Note: the PDK is modified. The flow below ran on IHP SG13G2 with a modified .lib file, in which the cells' delays, pin capacitances and power were randomly rescaled. The results are therefore not those of the original IHP SG13G2. The other PDK files (.lef, .gds, wire RC) are unchanged.

## src/rtl/des_decrypt_controller.sv

```systemverilog
// des_decrypt_controller: iterative DES decrypt engine (IP, 16 rounds at one per clock, FP) with start/busy/ready handshake; ports clk, rst, start, desIn, keyIn -> busy, ready, desOut
module des_decrypt_controller #(
  parameter bit MODE_DECRYPT = 1'b1
) (
  input  logic        clk,
  input  logic        rst,
  input  logic        start,
  input  logic [63:0] desIn,
  input  logic [63:0] keyIn,
  output logic        busy,
  output logic        ready,
  output logic [63:0] desOut
);
  typedef enum logic [1:0] {IDLE, ROUND, DONE} state_t;
  localparam logic [6:0] IP_T [64] = '{58,50,42,34,26,18,10,2, 60,52,44,36,28,20,12,4,
    62,54,46,38,30,22,14,6, 64,56,48,40,32,24,16,8, 57,49,41,33,25,17,9,1,
    59,51,43,35,27,19,11,3, 61,53,45,37,29,21,13,5, 63,55,47,39,31,23,15,7};
  localparam logic [6:0] FP_T [64] = '{40,8,48,16,56,24,64,32, 39,7,47,15,55,23,63,31,
    38,6,46,14,54,22,62,30, 37,5,45,13,53,21,61,29, 36,4,44,12,52,20,60,28,
    35,3,43,11,51,19,59,27, 34,2,42,10,50,18,58,26, 33,1,41,9,49,17,57,25};
  localparam logic [6:0] E_T [48] = '{32,1,2,3,4,5, 4,5,6,7,8,9, 8,9,10,11,12,13,
    12,13,14,15,16,17, 16,17,18,19,20,21, 20,21,22,23,24,25, 24,25,26,27,28,29, 28,29,30,31,32,1};
  localparam logic [6:0] P_T [32] = '{16,7,20,21, 29,12,28,17, 1,15,23,26, 5,18,31,10,
    2,8,24,14, 32,27,3,9, 19,13,30,6, 22,11,4,25};
  localparam logic [6:0] PC1_T [56] = '{57,49,41,33,25,17,9, 1,58,50,42,34,26,18,
    10,2,59,51,43,35,27, 19,11,3,60,52,44,36, 63,55,47,39,31,23,15,
    7,62,54,46,38,30,22, 14,6,61,53,45,37,29, 21,13,5,28,20,12,4};
  localparam logic [6:0] PC2_T [48] = '{14,17,11,24,1,5, 3,28,15,6,21,10, 23,19,12,4,26,8,
    16,7,27,20,13,2, 41,52,31,37,47,55, 30,40,51,45,33,48, 44,49,39,56,34,53, 46,42,50,36,29,32};
  localparam logic [3:0] SBOX [8][64] = '{
    '{14,4,13,1,2,15,11,8,3,10,6,12,5,9,0,7, 0,15,7,4,14,2,13,1,10,6,12,11,9,5,3,8,
      4,1,14,8,13,6,2,11,15,12,9,7,3,10,5,0, 15,12,8,2,4,9,1,7,5,11,3,14,10,0,6,13},
    '{15,1,8,14,6,11,3,4,9,7,2,13,12,0,5,10, 3,13,4,7,15,2,8,14,12,0,1,10,6,9,11,5,
      0,14,7,11,10,4,13,1,5,8,12,6,9,3,2,15, 13,8,10,1,3,15,4,2,11,6,7,12,0,5,14,9},
    '{10,0,9,14,6,3,15,5,1,13,12,7,11,4,2,8, 13,7,0,9,3,4,6,10,2,8,5,14,12,11,15,1,
      13,6,4,9,8,15,3,0,11,1,2,12,5,10,14,7, 1,10,13,0,6,9,8,7,4,15,14,3,11,5,2,12},
    '{7,13,14,3,0,6,9,10,1,2,8,5,11,12,4,15, 13,8,11,5,6,15,0,3,4,7,2,12,1,10,14,9,
      10,6,9,0,12,11,7,13,15,1,3,14,5,2,8,4, 3,15,0,6,10,1,13,8,9,4,5,11,12,7,2,14},
    '{2,12,4,1,7,10,11,6,8,5,3,15,13,0,14,9, 14,11,2,12,4,7,13,1,5,0,15,10,3,9,8,6,
      4,2,1,11,10,13,7,8,15,9,12,5,6,3,0,14, 11,8,12,7,1,14,2,13,6,15,0,9,10,4,5,3},
    '{12,1,10,15,9,2,6,8,0,13,3,4,14,7,5,11, 10,15,4,2,7,12,9,5,6,1,13,14,0,11,3,8,
      9,14,15,5,2,8,12,3,7,0,4,10,1,13,11,6, 4,3,2,12,9,5,15,10,11,14,1,7,6,0,8,13},
    '{4,11,2,14,15,0,8,13,3,12,9,7,5,10,6,1, 13,0,11,7,4,9,1,10,14,3,5,12,2,15,8,6,
      1,4,11,13,12,3,7,14,10,15,6,8,0,5,9,2, 6,11,13,8,1,4,10,7,9,5,0,15,14,2,3,12},
    '{13,2,8,4,6,15,11,1,10,9,3,14,5,0,12,7, 1,15,13,8,10,3,7,4,12,5,6,11,0,14,9,2,
      7,11,4,1,9,12,14,2,0,6,10,13,15,3,5,8, 2,1,14,7,4,10,8,13,15,12,9,0,3,5,6,11}};
  function automatic logic [63:0] ip(input logic [63:0] x);
    logic [63:0] y;
    for (int k = 0; k < 64; k++) y[6'(63 - k)] = x[6'(7'd64 - IP_T[k])];
    return y;
  endfunction
  function automatic logic [63:0] fp(input logic [63:0] x);
    logic [63:0] y;
    for (int k = 0; k < 64; k++) y[6'(63 - k)] = x[6'(7'd64 - FP_T[k])];
    return y;
  endfunction
  function automatic logic [55:0] pc1(input logic [63:0] x);
    logic [55:0] y;
    for (int k = 0; k < 56; k++) y[6'(55 - k)] = x[6'(7'd64 - PC1_T[k])];
    return y;
  endfunction
  function automatic logic [47:0] pc2(input logic [55:0] x);
    logic [47:0] y;
    for (int k = 0; k < 48; k++) y[6'(47 - k)] = x[6'(7'd56 - PC2_T[k])];
    return y;
  endfunction
  function automatic logic [31:0] feistel(input logic [31:0] r, input logic [47:0] key);
    logic [47:0] x;
    logic [31:0] s;
    logic [31:0] y;
    logic [5:0] b;
    for (int k = 0; k < 48; k++) x[6'(47 - k)] = r[5'(7'd32 - E_T[k])];
    x = x ^ key;
    for (int k = 0; k < 8; k++) begin
      b = x[6'(47 - 6 * k) -: 6];
      // row is the outer bit pair, column the middle four
      s[5'(31 - 4 * k) -: 4] = SBOX[3'(k)][{b[5], b[0], b[4:1]}];
    end
    for (int k = 0; k < 32; k++) y[5'(31 - k)] = s[5'(7'd32 - P_T[k])];
    return y;
  endfunction
  function automatic logic [27:0] rot(input logic [27:0] x, input logic [1:0] a);
    if (MODE_DECRYPT)
      return a == 2'd2 ? {x[1:0], x[27:2]} : a == 2'd1 ? {x[0], x[27:1]} : x;
    return a == 2'd2 ? {x[25:0], x[27:26]} : {x[26:0], x[27]};
  endfunction
  state_t state, state_n;
  logic [31:0] l, r, r_n;
  logic [27:0] c, d, c_n, d_n;
  logic [4:0] rnd;
  logic [1:0] amt;
  logic accept, last;
  always_ff @(posedge clk) begin
    if (rst) begin
      state <= IDLE;
      {l, r, c, d, rnd, desOut} <= '0;
    end else begin
      state <= state_n;
      if (accept) begin
        {l, r} <= ip(desIn);
        {c, d} <= pc1(keyIn);
        rnd <= 5'd1;
      end else if (state == ROUND) begin
        l <= r;
        r <= r_n;
        c <= c_n;
        d <= d_n;
        rnd <= last ? rnd : rnd + 5'd1;
        if (last) desOut <= fp({r_n, r});
      end
    end
  end
  always_comb begin
    accept = start && state != ROUND;
    last = rnd == 5'd16;
    state_n = accept ? ROUND : (state == ROUND && last) ? DONE : state;
  end
  always_comb begin
    // round 1 of decryption uses PC1 unrotated (K16); shift-by-one rounds sit at 2, 9, 16 either way
    amt = (MODE_DECRYPT && rnd == 5'd1) ? 2'd0 :
          (rnd == 5'd1 || rnd == 5'd2 || rnd == 5'd9 || rnd == 5'd16) ? 2'd1 : 2'd2;
    c_n = rot(c, amt);
    d_n = rot(d, amt);
    r_n = l ^ feistel(r, pc2({c_n, d_n}));
    busy = state == ROUND;
    ready = state == DONE;
  end
endmodule

```

## config.mk

```make
export PLATFORM = ihp-sg13g2
export DESIGN_NAME = des_decrypt_controller
export DESIGN_NICKNAME = d
export VERILOG_FILES = /design/src/rtl/des_decrypt_controller.sv
export SDC_FILE = /design/constraint.sdc
export NUM_CORES = 1
export LEC_CHECK = 0
export BUFFER_PORTS_ARGS = -buffer_cell sg13g2_buf_2
export CAP_MARGIN = 20
export CORE_UTILIZATION = 36
export DETAILED_ROUTE_END_ITERATION = 6
export LIB_FILES = /design/modified/sg13g2_stdcell_typ_1p20V_25C.lib
export PLACE_DENSITY = 0.78
export SLEW_MARGIN = 20
export SYNTH_ARGS = -nofsm -noshare
export SYNTH_HDL_FRONTEND = slang
export SYNTH_SLANG_ARGS = --single-unit
```

## constraint.sdc

```tcl
create_clock -name clk -period 1.9 [get_ports clk]
set_input_delay 0 -clock clk [delete_from_list [all_inputs] [get_ports clk]]
set_output_delay 0 -clock clk [all_outputs]
set_load 0.03 [all_outputs]
```

## ihp-sg13g2_excerpts/config.mk

```make
# Some lines of ihp-sg13g2/config.mk
# The design's config.mk overrides what is set with ?=.
export DONT_USE_CELLS += \
sg13g2_lgcp_1 \
sg13g2_sighold \
sg13g2_slgcp_1 \
sg13g2_dfrbp_2
export IO_PLACER_V ?= Metal2
export IO_PLACER_H ?= Metal3
export MIN_ROUTING_LAYER    ?= Metal2
export MAX_ROUTING_LAYER    ?= Metal5
```

## ihp-sg13g2_excerpts/tech.lef

```lef
# Some lines of ihp-sg13g2/lef/sg13g2_tech.lef
LAYER Metal2
  TYPE ROUTING ;
  DIRECTION VERTICAL ;
  PITCH 0.48 ;
  WIDTH 0.20 ;
END Metal2
LAYER Metal3
  TYPE ROUTING ;
  DIRECTION HORIZONTAL ;
  PITCH 0.42 ;
  WIDTH 0.20 ;
END Metal3
LAYER Metal4
  TYPE ROUTING ;
  DIRECTION VERTICAL ;
  PITCH 0.48 ;
  WIDTH 0.20 ;
END Metal4
LAYER Metal5
  TYPE ROUTING ;
  DIRECTION HORIZONTAL ;
  PITCH 0.42 ;
  WIDTH 0.20 ;
END Metal5
# Some lines of ihp-sg13g2/lef/sg13g2_stdcell.lef
SITE CoreSite
  CLASS CORE ;
  SIZE 0.48 BY 3.78 ;
END CoreSite
```

## ihp-sg13g2_excerpts/setRC.tcl

```tcl
# Some lines of ihp-sg13g2/setRC.tcl
# Resistance in kohm and capacitance in pF, per um of wire. Final timing uses extracted values instead.
set_layer_rc -layer Metal2 -resistance 2.53519E-03 -capacitance 1.69121E-04
set_layer_rc -layer Metal3 -resistance 1.54329E-03 -capacitance 1.82832E-04
set_layer_rc -layer Metal4 -resistance 6.31424E-04 -capacitance 1.66454E-04
set_layer_rc -layer Metal5 -resistance 6.84051E-04 -capacitance 8.57431E-05
set_wire_rc -signal -resistance 2.07259E-03 -capacitance 1.73072E-04
set_wire_rc -clock -resistance 2.48603E-03 -capacitance 1.44812E-04
```

## ihp-sg13g2_excerpts/modified/cells.lib

```liberty
/* modified .lib (not the original values) */
/* An excerpt, not the whole library; the values are the modified ones that the flow read. It holds,
   for a selection of cell families, the type with the most total area after synthesis of the first
   run. It also covers part of the worst setup path after synthesis of the first run. Some of that
   path's arcs have their delay table, with only the index points near the path's slews and loads.
   The other tables are samples, cut to their first index points. Other cells, attributes and tables
   are omitted. */
/* /design/modified/sg13g2_stdcell_typ_1p20V_25C.lib (modified) */
library (sg13g2_stdcell_typ_1p20V_25C) {
  delay_model : table_lookup;
  capacitive_load_unit (1,pf);
  leakage_power_unit : "1pW";
  time_unit : "1ns";
  voltage_unit : "1V";
  input_threshold_pct_fall : 50;
  input_threshold_pct_rise : 50;
  nom_voltage : 1.2;
  output_threshold_pct_fall : 50;
  output_threshold_pct_rise : 50;
  slew_lower_threshold_pct_fall : 20;
  slew_lower_threshold_pct_rise : 20;
  slew_upper_threshold_pct_fall : 80;
  slew_upper_threshold_pct_rise : 80;
  power_lut_template (POWER_7x7ds1) {
    variable_1 : input_transition_time;
    variable_2 : total_output_net_capacitance;
  }
  lu_table_template (TIMING_DELAY_7x7ds1) {
    variable_1 : input_net_transition;
    variable_2 : total_output_net_capacitance;
  }
  power_lut_template (passive_POWER_7x1ds1) {
    variable_1 : input_transition_time;
  }
  cell (sg13g2_a21oi_1) {
    area : 9.072;
    cell_leakage_power : 75.5548;
    pin (Y) {
      direction : "output";
      function : "!((A1*A2)+B1)";
      max_capacitance : 0.3;
      internal_power () {
        related_pin : "B1";
        rise_power (POWER_7x7ds1) {
          index_1 ("0.0186, 0.0966, 0.174");
          index_2 ("0.001, 0.0234, 0.039");
          values ( \
            "0.00141106, 0.0016926, 0.00166662", \
            "0.00137366, 0.00153601, 0.00156623", \
            "0.00147055, 0.00148784, 0.00152528" \
          );
        }
      }
    }
    pin (A1) {
      direction : "input";
      capacitance : 0.00295364;
    }
    pin (A2) {
      direction : "input";
      capacitance : 0.0029885;
    }
    pin (B1) {
      direction : "input";
      capacitance : 0.00282072;
    }
  }
  cell (sg13g2_a21oi_2) {
    area : 14.5152;
    pin (Y) {
      direction : "output";
      function : "!((A1*A2)+B1)";
      max_capacitance : 0.6;
      timing () {
        related_pin : "A1";
        timing_sense : negative_unate;
        timing_type : combinational;
        cell_rise (TIMING_DELAY_7x7ds1) {
          index_1 ("0.0186, 0.0966");
          index_2 ("0.001, 0.0468");
          values ( \
            "0.0764137, 0.319551", \
            "0.120463, 0.377498" \
          );
        }
      }
    }
    pin (A1) {
      direction : "input";
      capacitance : 0.00569678;
    }
    pin (A2) {
      direction : "input";
      capacitance : 0.00595867;
    }
    pin (B1) {
      direction : "input";
      capacitance : 0.00552731;
    }
  }
  cell (sg13g2_and2_1) {
    area : 9.072;
    cell_leakage_power : 85.3182;
    pin (X) {
      direction : "output";
      function : "(A*B)";
      max_capacitance : 0.3;
      timing () {
        related_pin : "A";
        timing_sense : positive_unate;
        timing_type : combinational;
        cell_rise (TIMING_DELAY_7x7ds1) {
          index_1 ("0.0186, 0.0966");
          index_2 ("0.001, 0.0234");
          values ( \
            "0.135247, 0.275567", \
            "0.200914, 0.34322" \
          );
        }
      }
    }
    pin (A) {
      direction : "input";
      capacitance : 0.00190692;
    }
    pin (B) {
      direction : "input";
      capacitance : 0.00190209;
    }
  }
  cell (sg13g2_buf_1) {
    area : 7.2576;
    cell_leakage_power : 109.214;
    pin (X) {
      direction : "output";
      function : "A";
      max_capacitance : 0.3;
      internal_power () {
        related_pin : "A";
        rise_power (POWER_7x7ds1) {
          index_1 ("0.0186, 0.0966, 0.174");
          index_2 ("0.001, 0.0234, 0.039");
          values ( \
            "0.00371437, 0.00398087, 0.00397403", \
            "0.00353798, 0.00375642, 0.00380634", \
            "0.00356268, 0.00372292, 0.00372852" \
          );
        }
      }
    }
    pin (A) {
      direction : "input";
      capacitance : 0.00190125;
    }
  }
  cell (sg13g2_buf_4) {
    area : 14.5152;
    pin (X) {
      direction : "output";
      function : "A";
      max_capacitance : 1.2;
      timing () {
        related_pin : "A";
        timing_sense : positive_unate;
        timing_type : combinational;
        cell_fall (TIMING_DELAY_7x7ds1) {
          index_1 ("0.0186, 0.0966, 0.174");
          index_2 ("0.001, 0.0936");
          values ( \
            "0.104282, 0.211499", \
            "0.166741, 0.275642", \
            "0.207957, 0.320341" \
          );
        }
      }
    }
    pin (A) {
      direction : "input";
      capacitance : 0.00310981;
    }
  }
  cell (sg13g2_buf_8) {
    area : 23.5872;
    pin (X) {
      direction : "output";
      function : "A";
      max_capacitance : 2.4;
      timing () {
        related_pin : "A";
        timing_sense : positive_unate;
        timing_type : combinational;
        cell_rise (TIMING_DELAY_7x7ds1) {
          index_1 ("0.3294, 0.6408");
          index_2 ("0.001, 0.1872");
          values ( \
            "0.256919, 0.391259", \
            "0.338816, 0.489115" \
          );
        }
      }
    }
    pin (A) {
      direction : "input";
      capacitance : 0.00719526;
    }
  }
  cell (sg13g2_dfrbpq_1) {
    area : 48.9888;
    cell_leakage_power : 357.361;
    pin (Q) {
      direction : "output";
      function : "IQ";
      max_capacitance : 0.3;
      timing () {
        related_pin : "CLK";
        timing_sense : non_unate;
        timing_type : rising_edge;
        cell_fall (TIMING_DELAY_7x7ds1) {
          index_1 ("0.0186, 0.0966");
          index_2 ("0.001, 0.0234");
          values ( \
            "0.263827, 0.357592", \
            "0.328139, 0.422119" \
          );
        }
      }
    }
    pin (CLK) {
      direction : "input";
      capacitance : 0.00218805;
      internal_power () {
        rise_power (passive_POWER_7x1ds1) {
          index_1 ("0.0186, 0.0966");
          values ( \
            "0.00983165, 0.00948784" \
          );
        }
      }
    }
    pin (D) {
      direction : "input";
      capacitance : 0.0011215;
    }
    pin (RESET_B) {
      direction : "input";
      capacitance : 0.00401846;
    }
    ff (IQ,IQN) {
      clear : "RESET_B'";
      clocked_on : "CLK";
      next_state : "D";
    }
  }
  cell (sg13g2_inv_1) {
    area : 5.4432;
    cell_leakage_power : 73.0837;
    pin (Y) {
      direction : "output";
      function : "!(A)";
      max_capacitance : 0.3;
      timing () {
        related_pin : "A";
        timing_sense : negative_unate;
        timing_type : combinational;
        cell_rise (TIMING_DELAY_7x7ds1) {
          index_1 ("0.0186, 0.0966, 0.174");
          index_2 ("0.001, 0.0234, 0.039");
          values ( \
            "0.0308471, 0.127345, 0.192206", \
            "0.0597501, 0.191068, 0.258513", \
            "0.074189, 0.241545, 0.316856" \
          );
        }
      }
    }
    pin (A) {
      direction : "input";
      capacitance : 0.00301082;
    }
  }
  cell (sg13g2_nand2_1) {
    area : 7.2576;
    cell_leakage_power : 46.31;
    pin (Y) {
      direction : "output";
      function : "!(A*B)";
      max_capacitance : 0.3;
    }
    pin (A) {
      direction : "input";
      capacitance : 0.00242418;
    }
    pin (B) {
      direction : "input";
      capacitance : 0.00250162;
    }
  }
  cell (sg13g2_nand2_2) {
    area : 10.8864;
    pin (Y) {
      direction : "output";
      function : "!(A*B)";
      max_capacitance : 0.6;
      timing () {
        related_pin : "B";
        timing_sense : negative_unate;
        timing_type : combinational;
        cell_fall (TIMING_DELAY_7x7ds1) {
          index_1 ("0.0186, 0.0966, 0.174");
          index_2 ("0.001, 0.0468");
          values ( \
            "0.0560115, 0.222419", \
            "0.0957837, 0.284156", \
            "0.118113, 0.336844" \
          );
        }
      }
    }
    pin (A) {
      direction : "input";
      capacitance : 0.00469696;
    }
    pin (B) {
      direction : "input";
      capacitance : 0.00479903;
    }
  }
  cell (sg13g2_nand2b_1) {
    area : 9.072;
    pin (Y) {
      direction : "output";
      function : "!(!A_N*B)";
      max_capacitance : 0.3;
      timing () {
        related_pin : "A_N";
        timing_sense : positive_unate;
        timing_type : combinational;
        cell_fall (TIMING_DELAY_7x7ds1) {
          index_1 ("0.0186, 0.0966");
          index_2 ("0.001, 0.0234");
          values ( \
            "0.104626, 0.265006", \
            "0.158413, 0.319783" \
          );
        }
      }
    }
    pin (A_N) {
      direction : "input";
      capacitance : 0.00188343;
    }
    pin (B) {
      direction : "input";
      capacitance : 0.00254131;
    }
  }
  cell (sg13g2_nor2b_1) {
    area : 9.072;
    cell_leakage_power : 130.258;
    pin (Y) {
      direction : "output";
      function : "!(A+!B_N)";
      max_capacitance : 0.3;
    }
    pin (A) {
      direction : "input";
      capacitance : 0.00298195;
    }
    pin (B_N) {
      direction : "input";
      capacitance : 0.00231125;
    }
  }
  cell (sg13g2_nor4_2) {
    area : 21.7728;
    pin (Y) {
      direction : "output";
      function : "!(A+B+C+D)";
      max_capacitance : 0.6;
      timing () {
        related_pin : "B";
        timing_sense : negative_unate;
        timing_type : combinational;
        cell_rise (TIMING_DELAY_7x7ds1) {
          index_1 ("0.0186, 0.0966");
          index_2 ("0.001, 0.0468, 0.078");
          values ( \
            "0.181947, 0.651867, 0.967386", \
            "0.22533, 0.697523, 1.01367" \
          );
        }
      }
    }
    pin (A) {
      direction : "input";
      capacitance : 0.00587406;
    }
    pin (B) {
      direction : "input";
      capacitance : 0.0058315;
    }
    pin (C) {
      direction : "input";
      capacitance : 0.0057855;
    }
    pin (D) {
      direction : "input";
      capacitance : 0.00564465;
    }
  }
  cell (sg13g2_o21ai_1) {
    area : 9.072;
    cell_leakage_power : 72.1848;
    pin (Y) {
      direction : "output";
      function : "!((A1+A2)*B1)";
      max_capacitance : 0.3;
      timing () {
        related_pin : "A1";
        timing_sense : negative_unate;
        timing_type : combinational;
        cell_rise (TIMING_DELAY_7x7ds1) {
          index_1 ("0.0186, 0.0966, 0.174");
          index_2 ("0.001, 0.0234, 0.039");
          values ( \
            "0.12633, 0.422655, 0.62556", \
            "0.180208, 0.4839, 0.68734", \
            "0.215241, 0.536316, 0.7405" \
          );
        }
      }
    }
    pin (A1) {
      direction : "input";
      capacitance : 0.00367499;
    }
    pin (A2) {
      direction : "input";
      capacitance : 0.00364125;
    }
    pin (B1) {
      direction : "input";
      capacitance : 0.0034985;
    }
  }
  cell (sg13g2_or4_1) {
    area : 14.5152;
    cell_leakage_power : 89.3585;
    pin (X) {
      direction : "output";
      function : "(A+B+C+D)";
      max_capacitance : 0.3;
      timing () {
        related_pin : "A";
        timing_sense : positive_unate;
        timing_type : combinational;
        cell_rise (TIMING_DELAY_7x7ds1) {
          index_1 ("0.0186, 0.0966");
          index_2 ("0.001, 0.0234");
          values ( \
            "0.106729, 0.216762", \
            "0.174795, 0.284586" \
          );
        }
      }
    }
    pin (A) {
      direction : "input";
      capacitance : 0.00196677;
    }
    pin (B) {
      direction : "input";
      capacitance : 0.00189783;
    }
    pin (C) {
      direction : "input";
      capacitance : 0.00187294;
    }
    pin (D) {
      direction : "input";
      capacitance : 0.00181054;
    }
  }
  cell (sg13g2_tiehi) {
    area : 7.2576;
    cell_leakage_power : 56.3241;
    pin (L_HI) {
      direction : "output";
      function : "1";
    }
  }
  cell (sg13g2_xnor2_1) {
    area : 14.5152;
    cell_leakage_power : 130.494;
    pin (Y) {
      direction : "output";
      function : "!(A^B)";
      max_capacitance : 0.3;
      timing () {
        related_pin : "A";
        timing_sense : non_unate;
        timing_type : combinational;
        cell_rise (TIMING_DELAY_7x7ds1) {
          index_1 ("0.0186, 0.0966");
          index_2 ("0.001, 0.0234");
          values ( \
            "0.0875777, 0.300128", \
            "0.13192, 0.351919" \
          );
        }
      }
    }
    pin (A) {
      direction : "input";
      capacitance : 0.00522826;
    }
    pin (B) {
      direction : "input";
      capacitance : 0.00473213;
    }
  }
}
```

(results with the modified .lib)
Use of the excerpt's cells after synthesis of the first run
- instances and area (cell type ; number ; area (um^2)):
    dfrbpq_1 ; 39 ; 1910.6
    buf_1 ; 59 ; 428.2
    a21oi_1 ; 26 ; 235.9
    nand2_1 ; 25 ; 181.4
    nor2b_1 ; 17 ; 154.2
    a21oi_2 ; 8 ; 116.1
    nand2_2 ; 8 ; 87.1
    xnor2_1 ; 3 ; 43.5
    and2_1 ; 4 ; 36.3
    nand2b_1 ; 3 ; 27.2
    o21ai_1 ; 3 ; 27.2
    buf_8 ; 1 ; 23.6
    nor4_2 ; 1 ; 21.8
    buf_4 ; 1 ; 14.5
    or4_1 ; 1 ; 14.5
    inv_1 ; 2 ; 10.9
    tiehi ; 1 ; 7.3
    other types (7) ; 26 ; 208.7
    all cells ; 228 ; 3549.0

Worst setup path after synthesis of the first run, arc by arc
No wires, ideal clock.
- path kind: flip-flop to flip-flop
- launch clock arrival: 0.0000 ns
- arc by arc (cell type ; pins ; edge in and out ; slew at the input (ns) ; load (pF) ; cell delay (ns) ; output arrival (ns)):
    dfrbpq_1 ; CLK->Q ; rise->fall ; 0.0000 ; 0.0077 ; 0.2766 ; 0.2766
    nand2b_1 ; A_N->Y ; fall->fall ; 0.0577 ; 0.0030 ; 0.1458 ; 0.4224
    buf_4 ; A->X ; fall->fall ; 0.0645 ; 0.0255 ; 0.1696 ; 0.5920
    nor4_2 ; B->Y ; fall->rise ; 0.0594 ; 0.0281 ; 0.4836 ; 1.0756
    buf_8 ; A->X ; rise->rise ; 0.5086 ; 0.0469 ; 0.3394 ; 1.4150
    nand2_2 ; B->Y ; rise->fall ; 0.0931 ; 0.0058 ; 0.1134 ; 1.5285
    a21oi_2 ; A1->Y ; fall->rise ; 0.0651 ; 0.0011 ; 0.1033 ; 1.6317
- arrival: 1.6317 ns
- required time: 1.6451 ns
- path slack: 0.0134 ns

(results with the modified .lib)
==> results.md, run 1 <==
- Share of the synthesized netlist area taken by xor and xnor gates: 1.64%
- Width of the die: 134 µm
- Buffer type at the clock tree root: buf_4
- Buffers & Inverters on Critical Path: 4
- Crit Path Max Fanout: 4
- Crit path launch: state[1]
- Reg-to-Reg Start: state[1]
- # rows: 25
- Complex-gate fraction of the synthesized area: between 10% and 20%
- DRC violations left: 0
- Slack of the critical path: -0.00169 ns
- Failing checks: negative setup slack
- Combinational family with the most area after synthesis: simple AND/OR/NAND/NOR gates
- Leakage dissipation: 291 nW
- Global route overflow: 0
- Final standard cell area without fillers: ~4800 µm²
- Startpoint type of the worst setup path: register
- Synthesized instance count: between 200 and 250
- Instance count after placement with tap cells included: 304
- Final core utilization: 51.8%
- Hold crit path type: in -> reg
- Height of the chip: 134 µm
- Critical Path AT: approximately 2.1 ns
- HPWL after detailed placement: approximately 5.3 mm
- Buffers on Ports: 36
- PwrDens: 293 nW/µm²
- Total of max-cap violations: 0
- Fmax achieved: 526 MHz
- Gpl congestion: roughly 0.56
- Antenna-violating nets left: 0
- Slowest stage cell, crit path: dfrbpq_2
- Slack of the worst reg-to-reg path: -0.002 ns
- DRC violation total after the first TritonRoute iteration: 90
- Antenna violations before repair: 0
- Worst-skew pair later-pin latency: 0.40 ns
- Worst setup path category: reg -> reg
- Post-synthesis share of cell area spent on and, or, nand and nor gates: 20.0%
- Total length of routed Metal3 wires: 2.99 mm
- Total number of H-tree levels: 3
- Nets@finish: around 480
- Share of synthesized area spent on multiplexers: 0%
- Run status: finished with violations
- Cell area reported after detailed placement: 4150 µm²
- Share of post-route cells with drive strength above 1: 27.3%
- Tap cell count: 0
- Post-Layout Cell Count: 344
- Clock transition at the registers of the reported paths: 0.07 ns
- Total inserted antenna cells: 0
- Synth-to-layout area growth: 36.4%
- Max-fanout violation count: 0
- Critical path cell sequence: nand2b_2 -> nor4_2 -> buf_2 -> buf_1 -> buf_2 -> o21ai_1 -> inv_1
- Kind of end point of the critical path: register
- Vias in the first global route: 1,577
- First-pass GRT wire length: 10.3 mm
- Unrepaired setup endpoints after global routing: yes
- First drt pass iteration count: 4
- Unique cell type count in the Yosys netlist: 24
- Required time of the worst setup path: 2.09 ns
- Worst Setup EP: state[1]
- Ratio of final minimum period to clock period: 100%
- Vias after detailed routing: 1,538
- Delay of the slowest critical-path stage: between 0.3 and 0.4 ns
- Worst r2r dst: state[1]
- DRT Wirelength: 7.16 mm
- Cell count of the worst reg-to-reg path: 7
- Routed length on Metal4: 140 µm
- Count of pins on the block boundary: 197
- CTS sink cnt: 39
- Initial core utilization: between 30% and 40%
- Setup clock skew after layout: approximately 0.005 ns
- Slew HR: 82.5%
- Post-synthesis average cell area: ~16 µm²
- Synthesized flop and latch total: 39
- Most used cell, CP: buf_2
- All-Layer GR Usage: 5.36%
- Total Die Area: ~18,000 µm²
- Number of hold violations in the final report: 0
- Final setup violation count: 1
- Sequential share of the synthesized area: 53.8%
- Worst slack on hold paths: 0.0822 ns
- Clock tree from TritonCTS: done
- Cts bufs inserted: 9
- Kind of cell with the highest combined delay on the critical path: buffers and inverters
- Period minus WS final: 1.90 ns
- Maximum number of buffers from clock root to sink: 2
- Routed length on Metal2: 4.03 mm
- Yosys synthesis warning count: 1
- Pins Over Slew Limit: 0
- Largest net degree at the start of global routing: 9
- Worst Tran Pin Value: around 0.44 ns
- Summed instance area of the synthesized netlist: 3550 µm²
- Worst vdd ir: 1800 µV
- Worst slack at placement: -0.0533 ns
- Drt wl/cell: 20.8 µm
- Per-cell via count in the routed design: 4.47
- Std-Cell Core Area: about 9300 µm²
- Instance count on the critical path: 7
[metrics by stage]
step	power, mW	setup TNS [ns]
CTS	1.42	-0.0111
finish	1.42	-0.00169
detailed placement	1.14	-0.110
global placement	1.13	0
global route	1.48	-0.345
floorplan	1.13	0
[report_power, final]
part	internal (mW)	switching [mW]	total, mW
registers	0.998	0.00802	1.01
logic	0.0325	0.105	0.137
clock network	0.118	0.157	0.275
[placed cells by master, fill, tap and decap left out, types with 4 or more instances in the layout]
master	instances
dlygate4sd3_1	17
buf_1	20
buf_8	6
nand2_2	20
nand2_1	13
dfrbpq_1	36
a21oi_1	22
tielo	48
tiehi	39
and2_1	4
buf_4	9
buf_2	40
nor2b_1	17
nor2_1	19
a21oi_2	12
[worst min-delay path, delay by kind of cell]
family,cells,cell delay [ns]
buffers and inverters,1,0.12
AND/OR/NAND/NOR,2,0.32
[sequential cells by signal, summed over array words and instances, names as in the netlist]
name    cells
desOut     16
r          16
rnd         5
state       2
[cells in the mapped netlist]
master,instances,area [µm²]
nand4_1,2,21.8
or2_1,1,9.07
buf_8,1,23.6
xnor2_1,3,43.5
or4_1,1,14.5
nor2b_1,17,154
tiehi,1,7.26
o21ai_1,3,27.2
nor3_1,1,9.07
buf_1,59,428
nor4_2,1,21.8
inv_1,2,10.9
nand3_1,1,9.07
nand2b_1,3,27.2
tielo,1,7.26
dfrbpq_1,39,1910
buf_4,1,14.5
and2_1,4,36.3
nand2_2,8,87.1
a21oi_1,26,236
a21oi_2,8,116
nor2_1,19,138
xor2_1,1,14.5
nand2_1,25,181
[metal layers]
metal / GRT usage, % / vias up / share of wire [%]
Metal3: 8.02 / 26 / 42
Metal5: 0 / - / 0
Metal1: - / 856 / -
Metal2: 14.1 / 656 / 56
Metal4: 0 / 0 / 2.0
[cell families after synthesis]
kind of cell / after synthesis
AND/OR/NAND/NOR: 83
XOR/XNOR: 4
AO/OA/AOI/OAI: 37
flip-flops: 39
buffers and inverters: 63
other: 2
[cell type report]
type | instances | area, µm²
inverter | 2 | 12.7
sequential | 39 | 1920
multi-input combinational | 124 | 1220
timing repair buffer | 82 | 918
clock buffer | 10 | 140
fill | 526 | 4500
tie | 87 | 631
[what timing repair did]
item,CTS,global route
setup buffers,4,9
pin swaps,2,8
gates resized for setup,6,31
gates cloned,0,0
hold endpoints to repair,17,1
setup endpoints to repair,13,27
hold buffers,16,1
[worst min-delay path by stage]
stage	start	endpoint	slack (ns)	cells after the start
floorplan	desIn[11]	r[14]	0.24	2
global placement	rst	desOut[3]	0.28	2
detailed placement	rst	desOut[3]	0.28	2
CTS	desIn[23]	r[29]	0.002	3
global route	start	r[12]	0.07	3
finish	rst	r[5]	0.08	3
No activity file was read; power rests on OpenSTA's default activity.
==> run 2, diff against run 1 <==
CELL_PAD_IN_SITES_DETAIL_PLACEMENT = 0   (was not set)
CELL_PAD_IN_SITES_GLOBAL_PLACEMENT = 1   (was not set)
CORE_UTILIZATION = 25   (was 36)
PLACE_DENSITY = not set   (was 0.78)
PLACE_DENSITY_LB_ADDON = 0.12   (was not set)
(results with the modified .lib)
==> results.md, run 2 (same netlist as run 1, synthesis figures left out) <==
- Run status: finished clean
- Worst vdd ir: 4590 µV (+160%)
- Nets@finish: 477 (+0.21%)
- CTS sink cnt: 39 (unchanged)
- PwrDens: 298 nW/µm² (+1.6%)
- Antenna violations before repair: 0 (unchanged)
- Number of hold violations in the final report: 0 (unchanged)
- Global route overflow: 0 (unchanged)
- Clock tree from TritonCTS: done
- Initial core utilization: 25.5% (-12 points)
- Area occupied by multi-input gates: 1210 µm² (-1.3%)
- Delay of the slowest critical-path stage: 0.36 ns (+0.02 ns)
- Crit Path Max Fanout: 7 (+3)
- First drt pass iteration count: 4 (unchanged)
- Total of max-cap violations: 0 (unchanged)
- Width of the die: 154 µm (+15%)
- Slowest stage cell, crit path: dfrbpq_2
- Std-Cell Core Area: 13,900 µm² (+49%)
- HPWL after detailed placement: 5.65 mm (+7.5%)
- Vias in the first global route: 1,674 (+6.2%)
- Count of pins on the block boundary: 197 (unchanged)
- Pins Over Slew Limit: 0 (unchanged)
- Startpoint type of the worst setup path: register
- Critical path cell sequence: or2_1 -> nor4_2 -> buf_1 -> buf_8 -> nand2_1 -> a21oi_1
- Worst setup path category: reg -> reg
- Height of the chip: 154 µm (+15%)
- # rows: 31 (+24%)
- Hold crit path type: in -> reg
- Total Die Area: 23,800 µm² (+32%)
- Kind of cell with the highest combined delay on the critical path: simple AND/OR/NAND/NOR gates
- Share of post-route cells with drive strength above 1: 25.5% (-1.8 points)
- Antenna-violating nets left: 0 (unchanged)
- Instance count after placement with tap cells included: 310 (+2.0%)
- DRT Wirelength: 7.19 mm (+0.45%)
- DRC violations left: 0 (unchanged)
- Largest net degree at the start of global routing: 9 (unchanged)
- All-Layer GR Usage: 4.24% (-1.1 points)
- Buffer type at the clock tree root: buf_4
- Buffers & Inverters on Critical Path: 2 (-2)
- Top flop regs: desOut (16), r (16), rnd (5)
- Filler instances: 927 (+76%)
- Leakage dissipation: 561 nW (+93%)
- Clock transition at the registers of the reported paths: 0.07 ns (about the same)
- Drt wl/cell: 20.8 µm (+0.16%)
- Synth-to-layout area growth: 35.2%
- Unrepaired setup endpoints after global routing: yes
- Total number of H-tree levels: 3 (unchanged)
- Gpl congestion: 0.507 (-9.2%)
- Maximum number of buffers from clock root to sink: 2 (unchanged)
- Final setup violation count: 0 (-1)
- Post-Layout Cell Count: 345 (+0.29%)
- DRC violation total after the first TritonRoute iteration: 39 (-57%)
- Register area: 1920 µm² (unchanged)
- Worst Tran Pin Value: 0.407 ns (-0.0312 ns)
- Tap cell count: 0 (unchanged)
- Fmax achieved: 537 MHz (+2.0%)
- Required time of the worst setup path: 2.04 ns (-0.05 ns)
- Ratio of final minimum period to clock period: 98.1% (-2.0 points)
- Worst-skew pair later-pin latency: 0.40 ns (about the same)
- Leading cell types in the layout, fill and taps excluded: tielo, buf_2, tiehi
- Max-fanout violation count: 0 (unchanged)
- Critical Path AT: 2.00 ns (-0.09 ns)
- Buffers on Ports: 36 (unchanged)
- Setup clock skew after layout: 0.00709 ns (+0.00209 ns)
- Cts bufs inserted: 9 (unchanged)
- Slew HR: 83.8% (+1.2 points)
- Kind of end point of the critical path: register
- Per-cell via count in the routed design: 4.33 (-3.1%)
- Total inserted antenna cells: 0 (unchanged)
- Period minus WS final: 1.86 ns (-0.0381 ns)
- Post-route setup TNS: 0 ns (+0.00169 ns)
- First-pass GRT wire length: 10.9 mm (+5.9%)
- Vias after detailed routing: 1,495 (-2.8%)
- Most common cell after layout, fill and taps aside: tielo
## run 2: timing repair
action / 4_1_cts / 5_1_grt
setup buffers: 0 / 8
gates resized for setup: 1 / 27
setup endpoints to repair: 6 / 19
pin swaps: 0 / 10
hold buffers: 17 / 0
endpoints found under the hold margin: 17 / 0
## run 2: cell type report
class / instances / share of cell area, %
Timing Repair Buffer: 83 / 18.6
Tie cell: 87 / 13.2
Clock buffer: 10 / 2.91
Sequential cell: 39 / 39.9
Inverter: 2 / 0.265
Multi-Input combinational cell: 124 / 25.2
## run 2: stage by stage
| step | hold slack (ns) | instance area, µm² | setup WS, ns | utilization [%] | power (mW) |
|---|---|---|---|---|---|
| 2_1_floorplan | 0.243 | 4170 | 0.0133 | - | 1.13 |
| 3_3_place_gp | 0.349 | 4190 | -0.0449 | 30.2 | 1.14 |
| 3_5_place_dp | 0.351 | 4190 | -0.0351 | 30.2 | 1.14 |
| 4_1_cts | 0.0310 | 4610 | 0.0253 | 33.2 | 1.44 |
| 5_1_grt | 0.0746 | 4800 | -0.0532 | 34.5 | 1.50 |
| 6_report | 0.0558 | 4800 | 0.0364 | 34.5 | 1.43 |
## run 2: report_power, final
part           switching (mW)  internal (mW)  total (mW)
sequential            0.00616          0.998        1.00
combinational           0.106         0.0343       0.140
clock                   0.166          0.118       0.285
total                   0.278           1.15        1.43
## run 2: layer usage
metal	global-route usage, %	share of wire (%)	wire length (µm)
Metal2	11.0	57	4070
Metal5	0	0	0
Metal4	0	0.82	59
Metal3	6.53	43	3060
## run 2: worst reg2reg max path, delay by kind of cell, from the launching register on
kind	cells	stage delay, ns
DFF	1	0.36
AOI/OAI and AO/OA	1	0.13
and+or+nand+nor	3	0.69
buffers and inverters	2	0.44
## run 2: worst paths after layout
check	slack (ns)	start	depth (start not counted)	endpoint
setup / recovery	0.04	rnd[2]	6	desOut[5]
hold / removal	0.06	start	3	r[6]
setup reg to reg	0.04	rnd[2]	6	desOut[5]
hold reg to reg	0.55	r[28]	2	desOut[31]
==> run 3, diff against run 2 <==
CELL_PAD_IN_SITES_DETAIL_PLACEMENT = 1   (was 0)
(results with the modified .lib)
==> results.md, run 3 (same netlist as run 1, synthesis figures left out) <==
- Period minus WS final: 1.77 ns (-0.0923 ns)
- Ratio of final minimum period to clock period: 93.2% (-4.9 points)
- First-pass GRT wire length: 11.3 mm (+3.1%)
- Global route overflow: 0 (unchanged)
- Pins Over Slew Limit: 0 (unchanged)
- Hold crit path type: in -> reg
- Synth-to-layout area growth: 32.8%
- Routing usage on Metal2: 11.8% (+0.79 points)
- # rows: 31 (unchanged)
- Cell area reported after detailed placement: 4190 µm² (unchanged)
- DRC violations left: 0 (unchanged)
- Grt peak-use layer: Metal2
- Design internal power: 1.15 mW (-0.31%)
- Clock transition at the registers of the reported paths: 0.07 ns (about the same)
- Antenna-violating nets left: 0 (unchanged)
- Leading cell types in the layout, fill and taps excluded: tielo, buf_2, tiehi
- Count of pins on the block boundary: 197 (unchanged)
- Fraction of power consumed by combinational cells: 9.6% (-0.2 points)
- Width of the die: 154 µm (unchanged)
- Worst slack on hold paths: 0.0299 ns (-0.0259 ns)
- Most common cell after layout, fill and taps aside: tielo
- Clock tree from TritonCTS: done
- Std-Cell Core Area: 13,900 µm² (unchanged)
- Buffer type at the clock tree root: buf_4
- Total of max-cap violations: 0 (unchanged)
- Cts bufs inserted: 9 (unchanged)
- Fmax achieved: 565 MHz (+5.2%)
- Maximum number of buffers from clock root to sink: 2 (unchanged)
- Worst vdd ir: 2930 µV (-36%)
- Vias in the first global route: 1,640 (-2.0%)
- Setup clock skew after layout: 0.00848 ns (+0.00139 ns)
- Metal3 demand-to-capacity share in global routing: 6.62% (+0.088 points)
- Required time of the worst setup path: 2.07 ns (+0.03 ns)
- Share of post-route cells with drive strength above 1: 24.0% (-1.5 points)
- Clock power frac: 20.3% (+0.4 points)
- All-Layer GR Usage: 4.44% (+0.20 points)
- Critical Path AT: 1.94 ns (-0.06 ns)
- Vias after detailed routing: 1,465 (-2.0%)
- Worst setup path category: reg -> reg
- Run status: finished clean
- Total Die Area: 23,800 µm² (unchanged)
- Total number of H-tree levels: 3 (unchanged)
- Antenna violations before repair: 0 (unchanged)
- Largest net degree at the start of global routing: 9 (unchanged)
- Fraction of power consumed by sequential logic: 70.1% (-0.2 points)
- Metal4 Resource Use GR: 0% (unchanged)
- Leakage dissipation: 542 nW (-3.3%)
- Nets@finish: 470 (-1.5%)
- Worst Hold Path Cells: 3 (unchanged)
- Final setup violation count: 0 (unchanged)
- Gpl congestion: 0.507 (unchanged)
- Final core utilization: 33.9% (-0.61 points)
- Per-cell via count in the routed design: 4.33 (about the same)
- HPWL after detailed placement: 5.83 mm (+3.1%)
- Number of hold violations in the final report: 0 (unchanged)
- Startpoint type of the worst setup path: register
- Crit Path Max Fanout: 7 (unchanged)
- Buffers on Ports: 36 (unchanged)
- PwrDens: 304 nW/µm² (+1.9%)
- Worst Tran Pin Value: 0.377 ns (-0.0304 ns)
- Tap cell count: 0 (unchanged)
- Top flop regs: desOut (16), r (16), rnd (5)
- CTS sink cnt: 39 (unchanged)
- Initial core utilization: 25.5% (unchanged)
- Max-fanout violation count: 0 (unchanged)
- First drt pass iteration count: 3 (-1)
- Slew HR: 85.0% (+1.2 points)
- Kind of end point of the critical path: register
- Unrepaired setup endpoints after global routing: yes
- Worst-skew pair later-pin latency: 0.40 ns (about the same)
- DRC violation total after the first TritonRoute iteration: 35 (-10%)
- Cell count of the worst reg-to-reg path: 6 (unchanged)
- Height of the chip: 154 µm (unchanged)
- Total inserted antenna cells: 0 (unchanged)
- Final standard cell area without fillers: 4710 µm² (-1.8%)
- Proportion of total power due to net switching: 19.8% (+0.34 points)
- DRT Wirelength: 7.53 mm (+4.7%)
- Drt wl/cell: 22.3 µm (+6.9%)
- Net switching power: 0.283 mW (+1.9%)
run 3: worst paths after layout:
kind	from	end	slack (ns)
min	desIn[1]	r[7]	0.03
max reg2reg	rnd[2]	desOut[3]	0.13
max	rnd[2]	desOut[3]	0.13
min reg2reg	r[21]	desOut[21]	0.54
run 3: what timing repair did:
action | CTS | global route
hold buffers | 16 | 0
cloned | 0 | 0
gates resized for setup | 1 | 19
setup buffers | 0 | 2
setup endpoints to repair | 6 | 18
hold endpoints to repair | 16 | 0
pin swaps | 0 | 3
run 3: per-stage QoR:
stage | setup TNS (ns) | setup slack (ns) | cells | total power, mW
finish | 0 | 0.129 | 338 | 1.43
global route | -0.0428 | -0.0182 | 338 | 1.51
floorplan | 0 | 0.0133 | 313 | 1.13
CTS | 0 | 0.00989 | 336 | 1.45
global placement | -0.114 | -0.0449 | 310 | 1.14
detailed placement | -0.0749 | -0.0357 | 310 | 1.14
run 3: layer usage:
layer	vias to the layer above	wire [µm]
Metal4	0	13
Metal1	842	-
Metal2	621	4310
Metal5	-	0
Metal3	2	3210
run 3: power by group through the flow:
stage                     registers [mW]  clock network [mW]  logic [mW]
final                               1.00               0.290       0.137
after detailed placement            1.02                   0       0.118
after floorplan                     1.02                   0       0.107
after CTS                           1.00               0.312       0.133
after global routing                1.00               0.357       0.153
after global placement              1.02                   0       0.118
run 3: critical path, cell delays in order (launching register included):
cell	delay, ns
dfrbpq_2	0.37
or2_1	0.22
nor4_2	0.24
buf_2	0.26
buf_8	0.19
nand2_1	0.12
a21oi_2	0.13
run 3: cell type report:
class / instances / area (µm²)
fillers: 1027 / 9180
flip-flops and latches: 39 / 1910
multi-input cells: 124 / 1180
repair buffers: 76 / 831
tie cells: 87 / 631
clock buffers: 10 / 140
inverters: 2 / 12.7
